===== config.mk =====
export PLATFORM = ihp-sg13g2
export DESIGN_NAME = risc_v_instr_encoder
export DESIGN_NICKNAME = d
export VERILOG_FILES = /design/src/rtl/risc_v_pkg.sv /design/src/rtl/risc_v_instr_fifo.sv /design/src/rtl/risc_v_instr_encoder.sv
export SDC_FILE = /design/constraint.sdc
export NUM_CORES = 1
export LEC_CHECK = 0
export ABC_AREA = 1
export BUFFER_PORTS_ARGS = -buffer_cell sg13g2_buf_1
export CAP_MARGIN = 25
export CORE_ASPECT_RATIO = 1.25
export CORE_UTILIZATION = 49
export DETAILED_ROUTE_END_ITERATION = 12
export GPL_ROUTABILITY_DRIVEN = 0
export PLACE_DENSITY = 0.74
export SYNTH_ARGS = -nofsm -noshare
export SYNTH_HDL_FRONTEND = slang
export SYNTH_SLANG_ARGS = --single-unit
export TNS_END_PERCENT = 5

===== constraint.sdc =====
create_clock -name clk -period 2.75 [get_ports clk]
set_input_delay 0.55 -clock clk [delete_from_list [all_inputs] [get_ports clk]]
set_output_delay 0.55 -clock clk [all_outputs]
set_load 0.01 [all_outputs]

===== src/rtl/risc_v_pkg.sv =====
// Shared constants for the RV32I OP / OP-IMM encoder.
//   - Opcodes, funct3/funct7 values, and the alu_op codes used by the
//     control unit.
//   - Encoder FSM state type and the encoder result struct.
package risc_v_pkg;

    localparam logic [6:0] OPC_OP     = 7'b0110011;
    localparam logic [6:0] OPC_OP_IMM = 7'b0010011;

    // alu_op codes, identical to the control-unit decode output
    localparam logic [4:0] ALU_ADD  = 5'd0;
    localparam logic [4:0] ALU_SLL  = 5'd1;
    localparam logic [4:0] ALU_SLT  = 5'd2;
    localparam logic [4:0] ALU_SLTU = 5'd3;
    localparam logic [4:0] ALU_XOR  = 5'd4;
    localparam logic [4:0] ALU_SRL  = 5'd5;
    localparam logic [4:0] ALU_SRA  = 5'd6;
    localparam logic [4:0] ALU_AND  = 5'd7;
    localparam logic [4:0] ALU_OR   = 5'd8;
    localparam logic [4:0] ALU_SUB  = 5'd16;

    localparam logic [2:0] F3_ADD_SUB = 3'b000;
    localparam logic [2:0] F3_SLL     = 3'b001;
    localparam logic [2:0] F3_SLT     = 3'b010;
    localparam logic [2:0] F3_SLTU    = 3'b011;
    localparam logic [2:0] F3_XOR     = 3'b100;
    localparam logic [2:0] F3_SR      = 3'b101;
    localparam logic [2:0] F3_OR      = 3'b110;
    localparam logic [2:0] F3_AND     = 3'b111;

    localparam logic [6:0] F7_BASE = 7'b0000000;
    localparam logic [6:0] F7_ALT  = 7'b0100000;

    typedef enum logic [1:0] {
        ST_IDLE  = 2'd0,
        ST_RUN   = 2'd1,
        ST_DRAIN = 2'd2,
        ST_DONE  = 2'd3
    } state_e;

    typedef struct packed {
        logic        legal;
        logic [31:0] word;
    } enc_t;

endpackage


===== src/rtl/risc_v_instr_fifo.sv =====
// Synchronous show-ahead FIFO, DEPTH x W.
//   clk, rst      : clock, synchronous active-high reset
//   push, wdata   : write port (ignored when full)
//   pop           : read acknowledge (ignored when empty)
//   rdata         : current head; 0 when empty
//   full, empty   : occupancy flags
module risc_v_instr_fifo #(
    parameter int DEPTH = 4,
    parameter int W     = 32
) (
    input  logic         clk,
    input  logic         rst,
    input  logic         push,
    input  logic [W-1:0] wdata,
    input  logic         pop,
    output logic [W-1:0] rdata,
    output logic         full,
    output logic         empty
);

    localparam int AW = $clog2(DEPTH);

    logic [W-1:0]  mem_q [DEPTH];
    logic [W-1:0]  mem_d [DEPTH];
    logic [AW-1:0] wr_ptr_q, wr_ptr_d;
    logic [AW-1:0] rd_ptr_q, rd_ptr_d;
    logic [AW:0]   cnt_q, cnt_d;
    logic          push_ok, pop_ok;

    assign full    = (cnt_q == (AW+1)'(DEPTH));
    assign empty   = (cnt_q == '0);
    assign push_ok = push && !full;
    assign pop_ok  = pop && !empty;
    assign rdata   = empty ? '0 : mem_q[rd_ptr_q];

    // Pointers wrap naturally because DEPTH is a power of two.
    always_comb begin
        mem_d    = mem_q;
        wr_ptr_d = wr_ptr_q;
        rd_ptr_d = rd_ptr_q;
        if (push_ok) begin
            mem_d[wr_ptr_q] = wdata;
            wr_ptr_d        = wr_ptr_q + AW'(1);
        end
        if (pop_ok) begin
            rd_ptr_d = rd_ptr_q + AW'(1);
        end
        cnt_d = cnt_q + (AW+1)'(push_ok) - (AW+1)'(pop_ok);
    end

    always_ff @(posedge clk) begin
        if (rst) begin
            wr_ptr_q <= '0;
            rd_ptr_q <= '0;
            cnt_q    <= '0;
            for (int i = 0; i < DEPTH; i++) begin
                mem_q[i] <= '0;
            end
        end else begin
            wr_ptr_q <= wr_ptr_d;
            rd_ptr_q <= rd_ptr_d;
            cnt_q    <= cnt_d;
            mem_q    <= mem_d;
        end
    end

endmodule


===== src/rtl/risc_v_instr_encoder.sv =====
// Packs {alu_op, is_I_type, rd, rs1, rs2, imm} into RV32I OP / OP-IMM words,
// queues them and writes them to instruction memory at consecutive byte
// addresses.
//   clk, rst                : clock, synchronous active-high reset
//   start, flush, load_base : IDLE->RUN, RUN->DRAIN, load pointer (IDLE only)
//   base_addr               : byte address loaded by load_base
//   in_valid/in_ready       : request handshake, fields alu_op..imm
//   imem_valid/imem_ready   : write handshake, imem_addr / imem_wdata
//   busy, done              : state!=IDLE, one-cycle pulse in DONE
//   err_illegal             : sticky illegal-request flag, cleared by start
//   words_written           : completed imem writes since start (wraps)
// Handshakes: a transfer happens on a rising edge where valid && ready are
// both high; the sender holds its payload stable while valid && !ready.
module risc_v_instr_encoder
    import risc_v_pkg::*;
#(
    parameter int WORD_LENGTH = 32,
    parameter int ADDR_W      = 32,
    parameter int DEPTH       = 4,
    parameter int CNT_W       = 16
) (
    input  logic                   clk,
    input  logic                   rst,
    input  logic                   start,
    input  logic                   flush,
    input  logic                   load_base,
    input  logic [ADDR_W-1:0]      base_addr,
    input  logic                   in_valid,
    output logic                   in_ready,
    input  logic [4:0]             alu_op,
    input  logic                   is_I_type,
    input  logic [4:0]             rd,
    input  logic [4:0]             rs1,
    input  logic [4:0]             rs2,
    input  logic [11:0]            imm,
    output logic                   imem_valid,
    input  logic                   imem_ready,
    output logic [ADDR_W-1:0]      imem_addr,
    output logic [WORD_LENGTH-1:0] imem_wdata,
    output logic                   busy,
    output logic                   done,
    output logic                   err_illegal,
    output logic [CNT_W-1:0]       words_written
);

    function automatic enc_t encode(
        input logic [4:0]  op,
        input logic        is_i,
        input logic [4:0]  f_rd,
        input logic [4:0]  f_rs1,
        input logic [4:0]  f_rs2,
        input logic [11:0] f_imm
    );
        enc_t        res;
        logic [2:0]  f3;
        logic [6:0]  f7;
        logic        shift;
        logic [11:0] imm_eff;
        f3        = F3_ADD_SUB;
        f7        = F7_BASE;
        res.legal = 1'b1;
        shift     = 1'b0;
        case (op)
            ALU_ADD:  f3 = F3_ADD_SUB;
            ALU_SUB:  begin f7 = F7_ALT; res.legal = !is_i; end
            ALU_SLL:  begin f3 = F3_SLL; shift = 1'b1; end
            ALU_SLT:  f3 = F3_SLT;
            ALU_SLTU: f3 = F3_SLTU;
            ALU_XOR:  f3 = F3_XOR;
            ALU_SRL:  begin f3 = F3_SR; shift = 1'b1; end
            ALU_SRA:  begin f3 = F3_SR; f7 = F7_ALT; shift = 1'b1; end
            ALU_OR:   f3 = F3_OR;
            ALU_AND:  f3 = F3_AND;
            default:  res.legal = 1'b0;
        endcase
        // Immediate shifts carry funct7 in imm[11:5]; the caller's upper bits are discarded.
        imm_eff  = shift ? {f7, f_imm[4:0]} : f_imm;
        res.word = is_i ? {imm_eff, f_rs1, f3, f_rd, OPC_OP_IMM}
                        : {f7, f_rs2, f_rs1, f3, f_rd, OPC_OP};
        return res;
    endfunction

    state_e            state_q, state_d;
    logic [ADDR_W-1:0] addr_q, addr_d;
    logic              err_q, err_d;
    logic [CNT_W-1:0]  cnt_q, cnt_d;

    enc_t enc;
    logic accept, push, handshake;
    logic fifo_full, fifo_empty;

    assign enc       = encode(alu_op, is_I_type, rd, rs1, rs2, imm);
    assign in_ready  = (state_q == ST_RUN) && !fifo_full;
    assign accept    = in_valid && in_ready;
    // Illegal requests are consumed but never reach the FIFO.
    assign push      = accept && enc.legal;
    assign handshake = imem_valid && imem_ready;

    risc_v_instr_fifo #(
        .DEPTH (DEPTH),
        .W     (WORD_LENGTH)
    ) u_fifo (
        .clk   (clk),
        .rst   (rst),
        .push  (push),
        .wdata (enc.word),
        .pop   (handshake),
        .rdata (imem_wdata),
        .full  (fifo_full),
        .empty (fifo_empty)
    );

    assign imem_valid    = !fifo_empty;
    assign imem_addr     = addr_q;
    assign busy          = (state_q != ST_IDLE);
    assign done          = (state_q == ST_DONE);
    assign err_illegal   = err_q;
    assign words_written = cnt_q;

    always_comb begin
        state_d = state_q;
        addr_d  = addr_q;
        err_d   = err_q;
        cnt_d   = cnt_q;
        if (handshake) begin
            addr_d = addr_q + ADDR_W'(4);
            cnt_d  = cnt_q + CNT_W'(1);
        end
        if (accept && !enc.legal) begin
            err_d = 1'b1;
        end
        case (state_q)
            ST_IDLE: begin
                if (load_base) begin
                    addr_d = base_addr;
                end
                if (start) begin
                    state_d = ST_RUN;
                    err_d   = 1'b0;
                    cnt_d   = '0;
                end
            end
            ST_RUN: begin
                if (flush) begin
                    state_d = ST_DRAIN;
                end
            end
            ST_DRAIN: begin
                if (fifo_empty) begin
                    state_d = ST_DONE;
                end
            end
            ST_DONE: state_d = ST_IDLE;
            default: state_d = ST_IDLE;
        endcase
    end

    always_ff @(posedge clk) begin
        if (rst) begin
            state_q <= ST_IDLE;
            addr_q  <= '0;
            err_q   <= 1'b0;
            cnt_q   <= '0;
        end else begin
            state_q <= state_d;
            addr_q  <= addr_d;
            err_q   <= err_d;
            cnt_q   <= cnt_d;
        end
    end

endmodule


==> run_results.csv, run 1 <==
group,metric,value,unit
final_layout,design_area,19180,um2
drt,wl_metal3,13360,um
sta,relSlewSlack,0.7611,
grt,grt_util_metal4,0.001368,
synth,syn_avg_cell_area,15.24,um2
drt,wire_per_inst,22.34,um
placed_design,placed_cell_area,17630,um2
grt,grt_usage,0.09391,
clocking,cts_made_buffers,49,
sta,max_freq,417.0,MHz
min_path,hold_path.class,"register to register",
sta,slew_viol_final,0,
placed_design,dp_hpwl,23970,um
final_layout,postLayoutCoreUtil,0.6357,
pwr,vdd_ir_drop_max,6917,uV
clocking,clock_latency,0.38,ns
floorplan,coreArea,30170,um2
setup_path,critical_path_class,"register to register",
final_layout,fin_nets,1463,
final_layout,area_growth_syn_to_layout,27.12,%
floorplan,die_area,44370,um2
clocking,post-cts-setup-buffers,0,
setup_path,worstPathArrival,2.66,ns
setup_path,cp-startpoint,"u_fifo.cnt_q[1]$_SDFF_PP0_",
grt,grt_max_degree,17,
drt,ant_nets,0,
clocking,htree_levels,5,
floorplan,die_h,231.2,um
final_layout,fill_cells,1593,
floorplan,num_io_pins,157,
drt,viasPerCell,5.495,
drt,vias,7666,
grt,grt_pass1_vias,7660,
sta,setup_violations,0,
synth,dominantRegCellSynth,"dfrbpq_1",
floorplan,tapCellCount,0,
clocking,ctsResizeCount,0,
sta,period_share,0.8721,
synth,netlist_area,15080,um2
synth,synth_seq_cells,166,
synth,seq_area_frac_synth,0.5391,
setup_path,end_kind,"register",
setup_path,r2r-start,"u_fifo.cnt_q[1]$_SDFF_PP0_",
grt,grt_pass1_wl,49360,um
final_layout,drive_gt1_frac,0.05018,
clocking,cts_hold_buf,0,
sta,clock_skew,0.006809,ns
floorplan,rows,51,
synth,synth_warnings,1,
synth,synthDistinctLibCells,27,
placed_design,numPortBuffers,153,
status,violations,"max-fanout violations",
grt,antenna_found_initial,0,
clocking,clockBufferDepth,3,
sta,grt_setup_unrepaired,"false",
sta,setup_tns,0,ns
grt,globalRoute.busiestLayer,"Metal2",
setup_path,cp.required,3.01,ns
flow_run,cap_violations,0,
floorplan,start_util,0.5001,
clocking,clkSlewWorstSetupHoldPaths,0.03,ns
sta,whs,0.2846,ns
sta,worst_pin_slew,0.5990,ns
drt,drtIter0Drc,401,
pwr,p_leak,776.8,nW
clocking,cts_sinks,166,
drt,dr.pass1.iters,5,
pwr,power.density,357.2,nW/um2
clocking,cts_tree,"built",
sta,period_needed,2.398,ns
grt,grtUsagemetal3,0.1422,
setup_path,crit_fanout,7,
drt,drt-metal2-wl,16970,um
grt,grt_overflow_total,0,
sta,drv_fanout,1,
drt,drc,0,
status,status,"complete, but fails checks",
drt,drt_wl_total,31160,um
drt,wl_metal4,837,um
synth,synthCells,990,
clocking,clockRootBuffer,"buf_8",
min_path,min-delay-start,"imem_addr[0]$_SDFFE_PP0P_",
floorplan,die_x,191.9,um
grt,use_metal2,0.2412,
final_layout,n_antenna_cell,0,
sta,finalHoldViolations,0,
setup_path,crit_path_start_kind,"register",
==> synth_stat cells (2+ instances only) <==
master | n | area [um2]
nand2_2 | 2 | 21.77
a21o_1 | 2 | 25.40
a21oi_1 | 230 | 2087
nand2b_1 | 21 | 190.5
xnor2_1 | 19 | 275.8
o21ai_1 | 194 | 1760
mux2_1 | 5 | 90.72
nor3_1 | 22 | 199.6
inv_1 | 139 | 756.6
nor2b_2 | 2 | 25.40
xor2_1 | 4 | 58.06
dfrbpq_1 | 166 | 8132
and2_1 | 4 | 36.29
nand2_1 | 38 | 275.8
nor2b_1 | 4 | 36.29
nand3_1 | 8 | 72.58
nor2_1 | 37 | 268.5
nor3_2 | 5 | 81.65
nand4_1 | 7 | 76.20
nor2_2 | 2 | 21.77
buf_1 | 73 | 529.8
==> metal layers <==
metal   up-vias  share of wire
Metal5        -              0
Metal4        0          0.027
Metal2     3450           0.54
Metal1     4077              -
Metal3      139           0.43
==> through the flow <==
step | std cells | worst slack (ns) | power, mW
CTS | 1395 | 0.2610 | 6.876
global route | 1395 | 0.009411 | 7.110
global placement | 1340 | 0.1508 | 4.321
detailed placement | 1340 | 0.04019 | 4.330
floorplan | 1157 | 0.02567 | 3.993
finish | 1395 | 0.3517 | 6.850
==> critical path: stages, from the launching register on <==
cell and delay (ns):
dfrbpq_2 0.21, nor2_2 0.05, nand2_2 0.05, nand4_1 0.15, nor3_2 0.11, nand4_1 0.16
nor3_2 0.13, nand4_1 0.16, nor3_2 0.12, nand4_1 0.16, nor3_2 0.15, nand3_1 0.23
nor3_2 0.27, nand3_1 0.12, nand2_1 0.05, nand2_1 0.06, nor2b_2 0.06, nor2b_2 0.03
==> report_power, final <==
group	total, mW	internal (mW)	switching, mW
clock	2.54	1.73	0.804
combinational	0.856	0.270	0.586
sequential	3.46	3.40	0.0537
==> placed cells by master, fill, tap and decap left out, types with 2 or more instances in the layout <==
| cell type | n |
|---|---|
| a21o_1 | 2 |
| a21oi_1 | 230 |
| and2_1 | 4 |
| buf_1 | 251 |
| buf_16 | 16 |
| buf_2 | 6 |
| buf_8 | 33 |
| dfrbpq_1 | 165 |
| inv_1 | 144 |
| mux2_1 | 5 |
| nand2_1 | 37 |
| nand2_2 | 3 |
| nand2b_1 | 21 |
| nand3_1 | 8 |
| nand4_1 | 7 |
| nor2_1 | 37 |
| nor2_2 | 2 |
| nor2b_1 | 3 |
| nor2b_2 | 3 |
| nor3_1 | 22 |
| nor3_2 | 5 |
| o21ai_1 | 194 |
| tiehi | 166 |
| tielo | 3 |
| xnor2_1 | 19 |
| xor2_1 | 4 |
==> layout make-up <==
type,instances,area (um2),area share
multi-input cells,609,5645,0.2944
tie cells,169,1227,0.06396
clock inverters,6,32.66,0.001703
clock buffers,49,1504,0.07844
flip-flops and latches,166,8134,0.4242
repair buffers,257,1876,0.09783
inverters,139,758.4,0.03955
==> logic make-up (layout without fill, tap and decap cells) <==
group | Yosys count | after routing | synth area share
buffers and inverters | 213 | 451 | 0.08624
flip-flops | 166 | 166 | 0.5391
other | 2 | 169 | 0.0009622
multiplexers | 5 | 5 | 0.006014
AND/OR/NAND/NOR | 154 | 154 | 0.08816
AO/OA/AOI/OAI | 427 | 427 | 0.2574
XOR/XNOR | 23 | 23 | 0.02213
==> final timing paths <==
path	end	slack (ns)	cells past startpoint
setup reg to reg	imem_addr[31]$_SDFF_PP0_	0.35	17
hold / removal	imem_addr[0]$_SDFFE_PP0P_	0.28	2
hold reg to reg	imem_addr[0]$_SDFFE_PP0P_	0.28	2
setup / recovery	imem_addr[31]$_SDFF_PP0_	0.35	17
==> registers in the layout, indices dropped and copies added, names as in the netlist <==
signal and flops:
u_fifo.mem_q 108, words_written 16, err_illegal 1, u_fifo.cnt_q 3
u_fifo.wr_ptr_q 2, state_q 2, u_fifo.rd_ptr_q 2, imem_addr 32
No activity file was read; power rests on OpenSTA's default activity.
==> run 2, diff against run 1 <==
--- a/config.mk
+++ b/config.mk
@@ -9,3 +9,2 @@
 export BUFFER_PORTS_ARGS = -buffer_cell sg13g2_buf_1
-export CAP_MARGIN = 25
 export CORE_ASPECT_RATIO = 1.25
--- a/constraint.sdc
+++ b/constraint.sdc
@@ -3,2 +3,2 @@
 set_output_delay 0.55 -clock clk [all_outputs]
-set_load 0.01 [all_outputs]
+set_load 0.005 [all_outputs]
==> run 2 against run 1 <==
The run still ends with max-fanout violations unresolved. Non-clock buffer count unchanged. Routed wire length is 0.93% higher. Utilization increased by 0.054 points. Sequential share of layout area hardly changed. Hold slack worse by 0.00052 ns. Sequential power about the same. Clock power is essentially flat. Total power fell by 0.40%. Register-to-register slack got worse by 0.03 ns. Critical path depth unchanged. Via count fell by 1.2%.
==> run_results.csv, run 2 (synthesized netlist as in run 1, its figures left out) <==
group,metric,value,unit
grt,grt_pass1_vias,7747,
sta,drv_fanout,1,
placed_design,dp_hpwl,24270,um
setup_path,r2r-start,"u_fifo.cnt_q[1]$_SDFF_PP0_",
clocking,cts_sinks,166,
setup_path,r2r_end,"imem_addr[31]$_SDFF_PP0_",
clocking,htree_levels,5,
final_layout,fin_nets,1463,
grt,antenna_found_initial,0,
sta,finalHoldViolations,0,
clocking,cts_hold_buf,0,
pwr,power.density,355.5,nW/um2
drt,dr.pass1.iters,4,
pwr,p_comb_frac,0.122,
clocking,clockRootBuffer,"buf_8",
grt,grt_max_degree,17,
status,violations,"max-fanout violations",
final_layout,final_common_cell,"buf_1",
grt,grt_pass1_wl,49590,um
sta,slew_viol_final,0,
final_layout,fill_cells,1617,
drt,drtIter0Drc,381,
sta,period_share,0.8817,
grt,grt_usage,0.09471,
setup_path,worst_r2r_path_depth,17,
clocking,clockBufferDepth,3,
floorplan,die_x,191.9,um
drt,routed.top_layer,"Metal4",
drt,drt-metal2-wl,17030,um
final_layout,largest_reg_flops,108,
min_path,min_path_cells,2,
floorplan,rows,51,
setup_path,reg2reg_slack,0.33,ns
sta,max_freq,412.4,MHz
floorplan,coreArea,30170,um2
drt,wl_metal3,13370,um
min_path,min_to,"imem_addr[0]$_SDFFE_PP0P_",
pwr,netSwitchingFraction,0.2075,
pwr,p_switching,1.416,mW
pwr,vdd_ir_drop_max,11870,uV
pwr,pwr-share-clk,0.371,
clocking,cts_made_buffers,49,
setup_path,crit_path_start_kind,"register",
final_layout,n_antenna_cell,0,
setup_path,end_kind,"register",
setup_path,critical_path_class,"register to register",
final_layout,postLayoutCoreUtil,0.6362,
drt,vias,7572,
pwr,p_int,5.406,mW
sta,worst_pin_slew,0.5754,ns
drt,viasPerCell,5.428,
drt,ant_nets,0,
placed_design,numPortBuffers,153,
floorplan,tapCellCount,0,
status,status,"complete, but fails checks",
drt,wire_per_inst,22.55,um
clocking,cts_tree,"built",
clocking,clock_latency,0.37,ns
min_path,hold_path.class,"register to register",
final_layout,final_cell_mix,"buf_1 (251), a21oi_1 (230), o21ai_1 (194), tiehi (166), dfrbpq_1 (165)",
floorplan,die_area,44370,um2
floorplan,die_h,231.2,um
sta,clock_skew,0.007579,ns
setup_path,crit_fanout,7,
drt,drc,0,
final_layout,regMostFlops,"u_fifo.mem_q",
grt,grt_overflow_total,0,
pwr,p_leak,774.2,nW
sta,grt_setup_unrepaired,"false",
floorplan,num_io_pins,157,
drt,drt_wl_total,31450,um
sta,relSlewSlack,0.7705,
sta,whs,0.2841,ns
sta,setup_violations,0,
pwr,sequentialPowerShare,0.507,
min_path,min-delay-start,"imem_addr[0]$_SDFFE_PP0P_",
final_layout,area_growth_syn_to_layout,27.23,%
sta,period_needed,2.425,ns
final_layout,drive_gt1_frac,0.05448,
flow_run,cap_violations,0,
setup_path,cp.required,3.01,ns
clocking,clkSlewWorstSetupHoldPaths,0.03,ns
setup_path,worstPathArrival,2.68,ns
drt,wl_metal4,1058,um
floorplan,start_util,0.5001,
==> run 2: cell count changes in the layout (fill, tap and decap cells not counted) <==
cell | previous run | this run
inv_1 | 144 | 139
inv_2 | 1 | 5
inv_4 | 0 | 1
nand2_1 | 37 | 36
nand2_2 | 3 | 4
==> run 2: worst max-delay path by stage <==
stage                                           from                      endpoint  slack, ns  cells after the start
after CTS                 u_fifo.cnt_q[1]$_SDFF_PP0_  words_written[15]$_SDFF_PP0_       0.12                     35
after floorplan                           imem_ready      imem_addr[31]$_SDFF_PP0_       0.03                     16
after detailed placement                  imem_ready  words_written[15]$_SDFF_PP0_      -0.04                     34
after global placement                    imem_ready  words_written[15]$_SDFF_PP0_       0.16                     34
after global routing      u_fifo.cnt_q[1]$_SDFF_PP0_  words_written[15]$_SDFF_PP0_       0.02                     35
final                     u_fifo.cnt_q[1]$_SDFF_PP0_      imem_addr[31]$_SDFF_PP0_       0.33                     17
==> run 2: area by class of cell <==
cell class | instances | area, um2 | area share
clock inverter | 6 | 32.66 | 0.001702
tie | 169 | 1227 | 0.06391
sequential | 166 | 8134 | 0.4238
timing repair buffer | 257 | 1876 | 0.09775
multi-input combinational | 609 | 5648 | 0.2943
clock buffer | 49 | 1504 | 0.07837
inverter | 139 | 771.1 | 0.04018
==> run 2: repair_timing <==
action	in CTS	in global routing
endpoints found under the hold margin	0	0
setup buffers	0	0
resized for setup	0	11
setup endpoints to repair	0	3
==> run 2: metrics by stage <==
step	setup TNS (ns)	instances	power (mW)	worst slack, ns	cell area [um2]
floorplan	0	1157	3.960	0.02591	16300
global placement	0	1340	4.292	0.1606	17630
detailed placement	-0.03851	1340	4.304	-0.03851	17630
CTS	0	1395	6.846	0.1196	19170
global route	0	1395	7.079	0.01969	19190
finish	0	1395	6.822	0.3254	19190
==> run 2: power groups by stage <==
| stage | clock network, mW | logic (mW) | registers, mW |
|---|---|---|---|
| floorplan | 0 | 0.493 | 3.47 |
| global placement | 0 | 0.811 | 3.48 |
| detailed placement | 0 | 0.821 | 3.48 |
| CTS | 2.56 | 0.828 | 3.46 |
| global route | 2.68 | 0.934 | 3.46 |
| finish | 2.53 | 0.830 | 3.46 |
==> run 2: layer usage <==
metal	vias up	global-route usage
Metal4	0	0.002248
Metal2	3363	0.2433
Metal3	126	0.1427
Metal1	4083	-
Metal5	-	0
==> run 2: worst max-delay path, cell delays in order, from the launching register on <==
cell and delay, ns:
dfrbpq_2 0.20, nor2_2 0.05, nand2_2 0.07, nand4_1 0.17, nor3_2 0.12, nand4_1 0.17
nor3_2 0.13, nand4_1 0.16, nor3_2 0.12, nand4_1 0.16, nor3_2 0.14, nand3_1 0.22
nor3_2 0.26, nand3_1 0.12, nand2_1 0.05, nand2_1 0.06, nor2b_2 0.06, nor2b_2 0.03
==> run 3, diff against run 2 <==
ABC_AREA = not set   (was 1)
PLACE_DENSITY = 0.72   (was 0.74)
==> run 3 against run 2 <==
The run still ends with max-fanout violations unresolved. Worst setup slack improved by 0.27 ns. Hold slack improved by 0.0084 ns. Largest cell class unchanged. Combinational power decreased by 61%. Largest power group unchanged. Flip-flop and latch count unchanged. Utilization shrank 3.8 points. Register-to-register slack better by 0.74 ns.
==> run_results.csv, run 3 <==
group,metric,value,unit
status,status,"complete, but fails checks",
status,violations,"max-fanout violations",
sta,clock_skew,0.01419,ns
pwr,power.density,308.9,nW/um2
pwr,p_comb_frac,0.051,
setup_path,crit_path_cell_trace,"buf_1 -> mux4_1 -> and2_1 -> buf_1",
pwr,p_switching,1.048,mW
synth,synth_warnings,1,
synth,synth_area_leaders,"dfrbpq_1 (48%), nand2_1 (6.2%), mux4_1 (6.1%)",
clocking,cts_sinks,166,
floorplan,rows,54,
synth,dominantRegCellSynth,"dfrbpq_1",
flow_run,cap_violations,0,
synth,netlist_area,16940,um2
clocking,ctsResizeCount,0,
clocking,clock_latency,0.37,ns
setup_path,crit_fanout,8,
grt,antenna_found_initial,0,
setup_path,cp.required,2.20,ns
placed_design,numPortBuffers,153,
sta,period_needed,2.154,ns
floorplan,start_util,0.5010,
clocking,clockBufferDepth,3,
synth,synth_commonest_cells,"dfrbpq_1 (166), nand2_1 (144), a21oi_1 (90)",
sta,slew_viol_final,0,
synth,synth_seq_cells,166,
clocking,htree_levels,5,
clocking,clockRootBuffer,"buf_8",
final_layout,fill_cells,1790,
pwr,pwr-share-clk,0.407,
pwr,netSwitchingFraction,0.1677,
grt,grt_usage,0.09417,
sta,period_share,0.7833,
clocking,cts_hold_buf,0,
final_layout,regMostFlops,"u_fifo.mem_q",
placed_design,dp_hpwl,26790,um
floorplan,tapCellCount,0,
grt,grt_max_degree,17,
final_layout,area_growth_syn_to_layout,19.41,%
min_path,hold_path.class,"register to register",
synth,seq_area_frac_synth,0.4802,
floorplan,coreArea,33800,um2
clocking,post-cts-setup-buffers,0,
drt,drt_wl_total,34410,um
synth,yosysTopAreaCell,"dfrbpq_1",
final_layout,fin_nets,1400,
setup_path,cp_top_family,"buffers and inverters",
sta,grt_setup_unrepaired,"false",
final_layout,largest_reg_flops,108,
sta,max_freq,464.2,MHz
pwr,sequentialPowerShare,0.542,
drt,drtIter0Drc,365,
sta,setup_tns,0,ns
sta,relSlewSlack,0.8407,
grt,grt_pass1_vias,7905,
floorplan,num_io_pins,157,
setup_path,end_kind,"output port",
setup_path,crit_slowest_cell,"dfrbpq_1",
sta,worst_pin_slew,0.3995,ns
setup_path,worst-path-buf-inv,2,
drt,dr.pass1.iters,4,
drt,drc,0,
drt,wire_per_inst,25.83,um
setup_path,critical_path_class,"register to output port",
floorplan,die_h,242.9,um
synth,yosysTopAreaCellShare,0.4802,
drt,ant_nets,0,
drt,vias,7542,
setup_path,crit_path_max_incr_delay,0.39,ns
final_layout,drive_gt1_frac,0.09309,
floorplan,die_x,201.3,um
final_layout,final_cell_mix,"buf_1 (242), dfrbpq_1 (166), tiehi (166), nand2_1 (144), a21oi_1 (90)",
drt,viasPerCell,5.662,
clocking,cts_made_buffers,49,
setup_path,worstPathArrival,1.60,ns
pwr,p_leak,945.7,nW
clocking,cts_tree,"built",
clocking,clkSlewWorstSetupHoldPaths,0.03,ns
grt,grt_overflow_total,0,
floorplan,die_area,48880,um2
sta,finalHoldViolations,0,
synth,syn_avg_cell_area,17.72,um2
pwr,vdd_ir_drop_max,7074,uV
synth,synthDistinctLibCells,39,
grt,grt_pass1_wl,53260,um
sta,setup_violations,0,
setup_path,crit_path_start_kind,"register",
pwr,p_int,5.198,mW
sta,drv_fanout,1,
setup_path,crit_top_cell,"buf_1",
final_layout,final_common_cell,"buf_1",
synth,yosys.cell_count.top_type,"dfrbpq_1",
synth,synthCells,956,
final_layout,postLayoutCoreUtil,0.5983,
pwr,total_power,6.247,mW
final_layout,n_antenna_cell,0,
## run 3: cell types whose count changed in the layout (fill, tap and decap cells not counted), moves of 38 or more
cell     before  now
o21ai_1     194   32
a21oi_1     230   90
inv_1       139   19
nand2_1      36  144
and2_1        4   53
nor2_1       37   80
nand3_1       8   46
## run 3: per-stage QoR
stage | hold slack, ns | instances | area (um2) | worst slack, ns
2_1_floorplan | 0.2697 | 1123 | 18150 | 1.239
3_5_place_dp | 0.2881 | 1277 | 18690 | 0.6664
4_1_cts | 0.2961 | 1332 | 20220 | 0.5509
5_1_grt | 0.3056 | 1332 | 20220 | 0.4933
3_3_place_gp | 0.2821 | 1277 | 18690 | 0.6840
6_report | 0.2924 | 1332 | 20220 | 0.5958
## run 3: routing by layer
layer | routed length (um) | share of wire | track usage
Metal5 | 0 | 0 | 0
Metal2 | 18450 | 0.54 | 0.2338
Metal3 | 14980 | 0.44 | 0.1460
Metal4 | 983 | 0.029 | 0.005390
## run 3: power by group through the flow
stage | sequential (mW) | clock (mW) | combinational [mW]
global route | 3.39 | 2.67 | 0.357
finish | 3.39 | 2.54 | 0.320
floorplan | 3.40 | 0 | 0.219
CTS | 3.39 | 2.56 | 0.317
detailed placement | 3.41 | 0 | 0.315
global placement | 3.41 | 0 | 0.315
## run 3: worst paths after layout
path	start	endpoint	slack, ns	cells after the start
hold reg to reg	u_fifo.mem_q[4]$_SDFFE_PP0P_	u_fifo.mem_q[4]$_SDFFE_PP0P_	0.29	2
setup reg to reg	state_q[1]$_SDFFE_PP0P_	u_fifo.mem_q[63]$_SDFFE_PP0P_	1.07	9
setup / recovery	u_fifo.rd_ptr_q[0]$_SDFFE_PP0P_	imem_wdata[4]	0.60	4
hold / removal	u_fifo.mem_q[4]$_SDFFE_PP0P_	u_fifo.mem_q[4]$_SDFFE_PP0P_	0.29	2
## run 3: layout make-up
type                    instances  area, um2  area share
flip-flops and latches        166       8132      0.4021
multi-input cells             680       7425      0.3671
repair buffers                248       1825     0.09026
clock buffers                  49       1504     0.07438
tie cells                     169       1227     0.06065
inverters                      14      78.02    0.003858
clock inverters                 6      32.66    0.001615
## run 3: cells by family after synthesis
family                    share of synthesized area
DFF                                          0.4802
buffers and inverters                       0.08057
other                                     0.0008571
muxes                                       0.07039
and+or+nand+nor                              0.2373
xor gates and xnor gates                    0.03685
AOI/OAI and AO/OA                           0.09385
## run 3: worst register-to-register path: stages (launching register included)
cell and delay (ns):
dfrbpq_1 0.21, nand2b_1 0.11, a21o_2 0.15, inv_2 0.06, buf_1 0.15, and4_1 0.27
buf_2 0.18, buf_1 0.21, nand3_1 0.12, a21oi_1 0.09
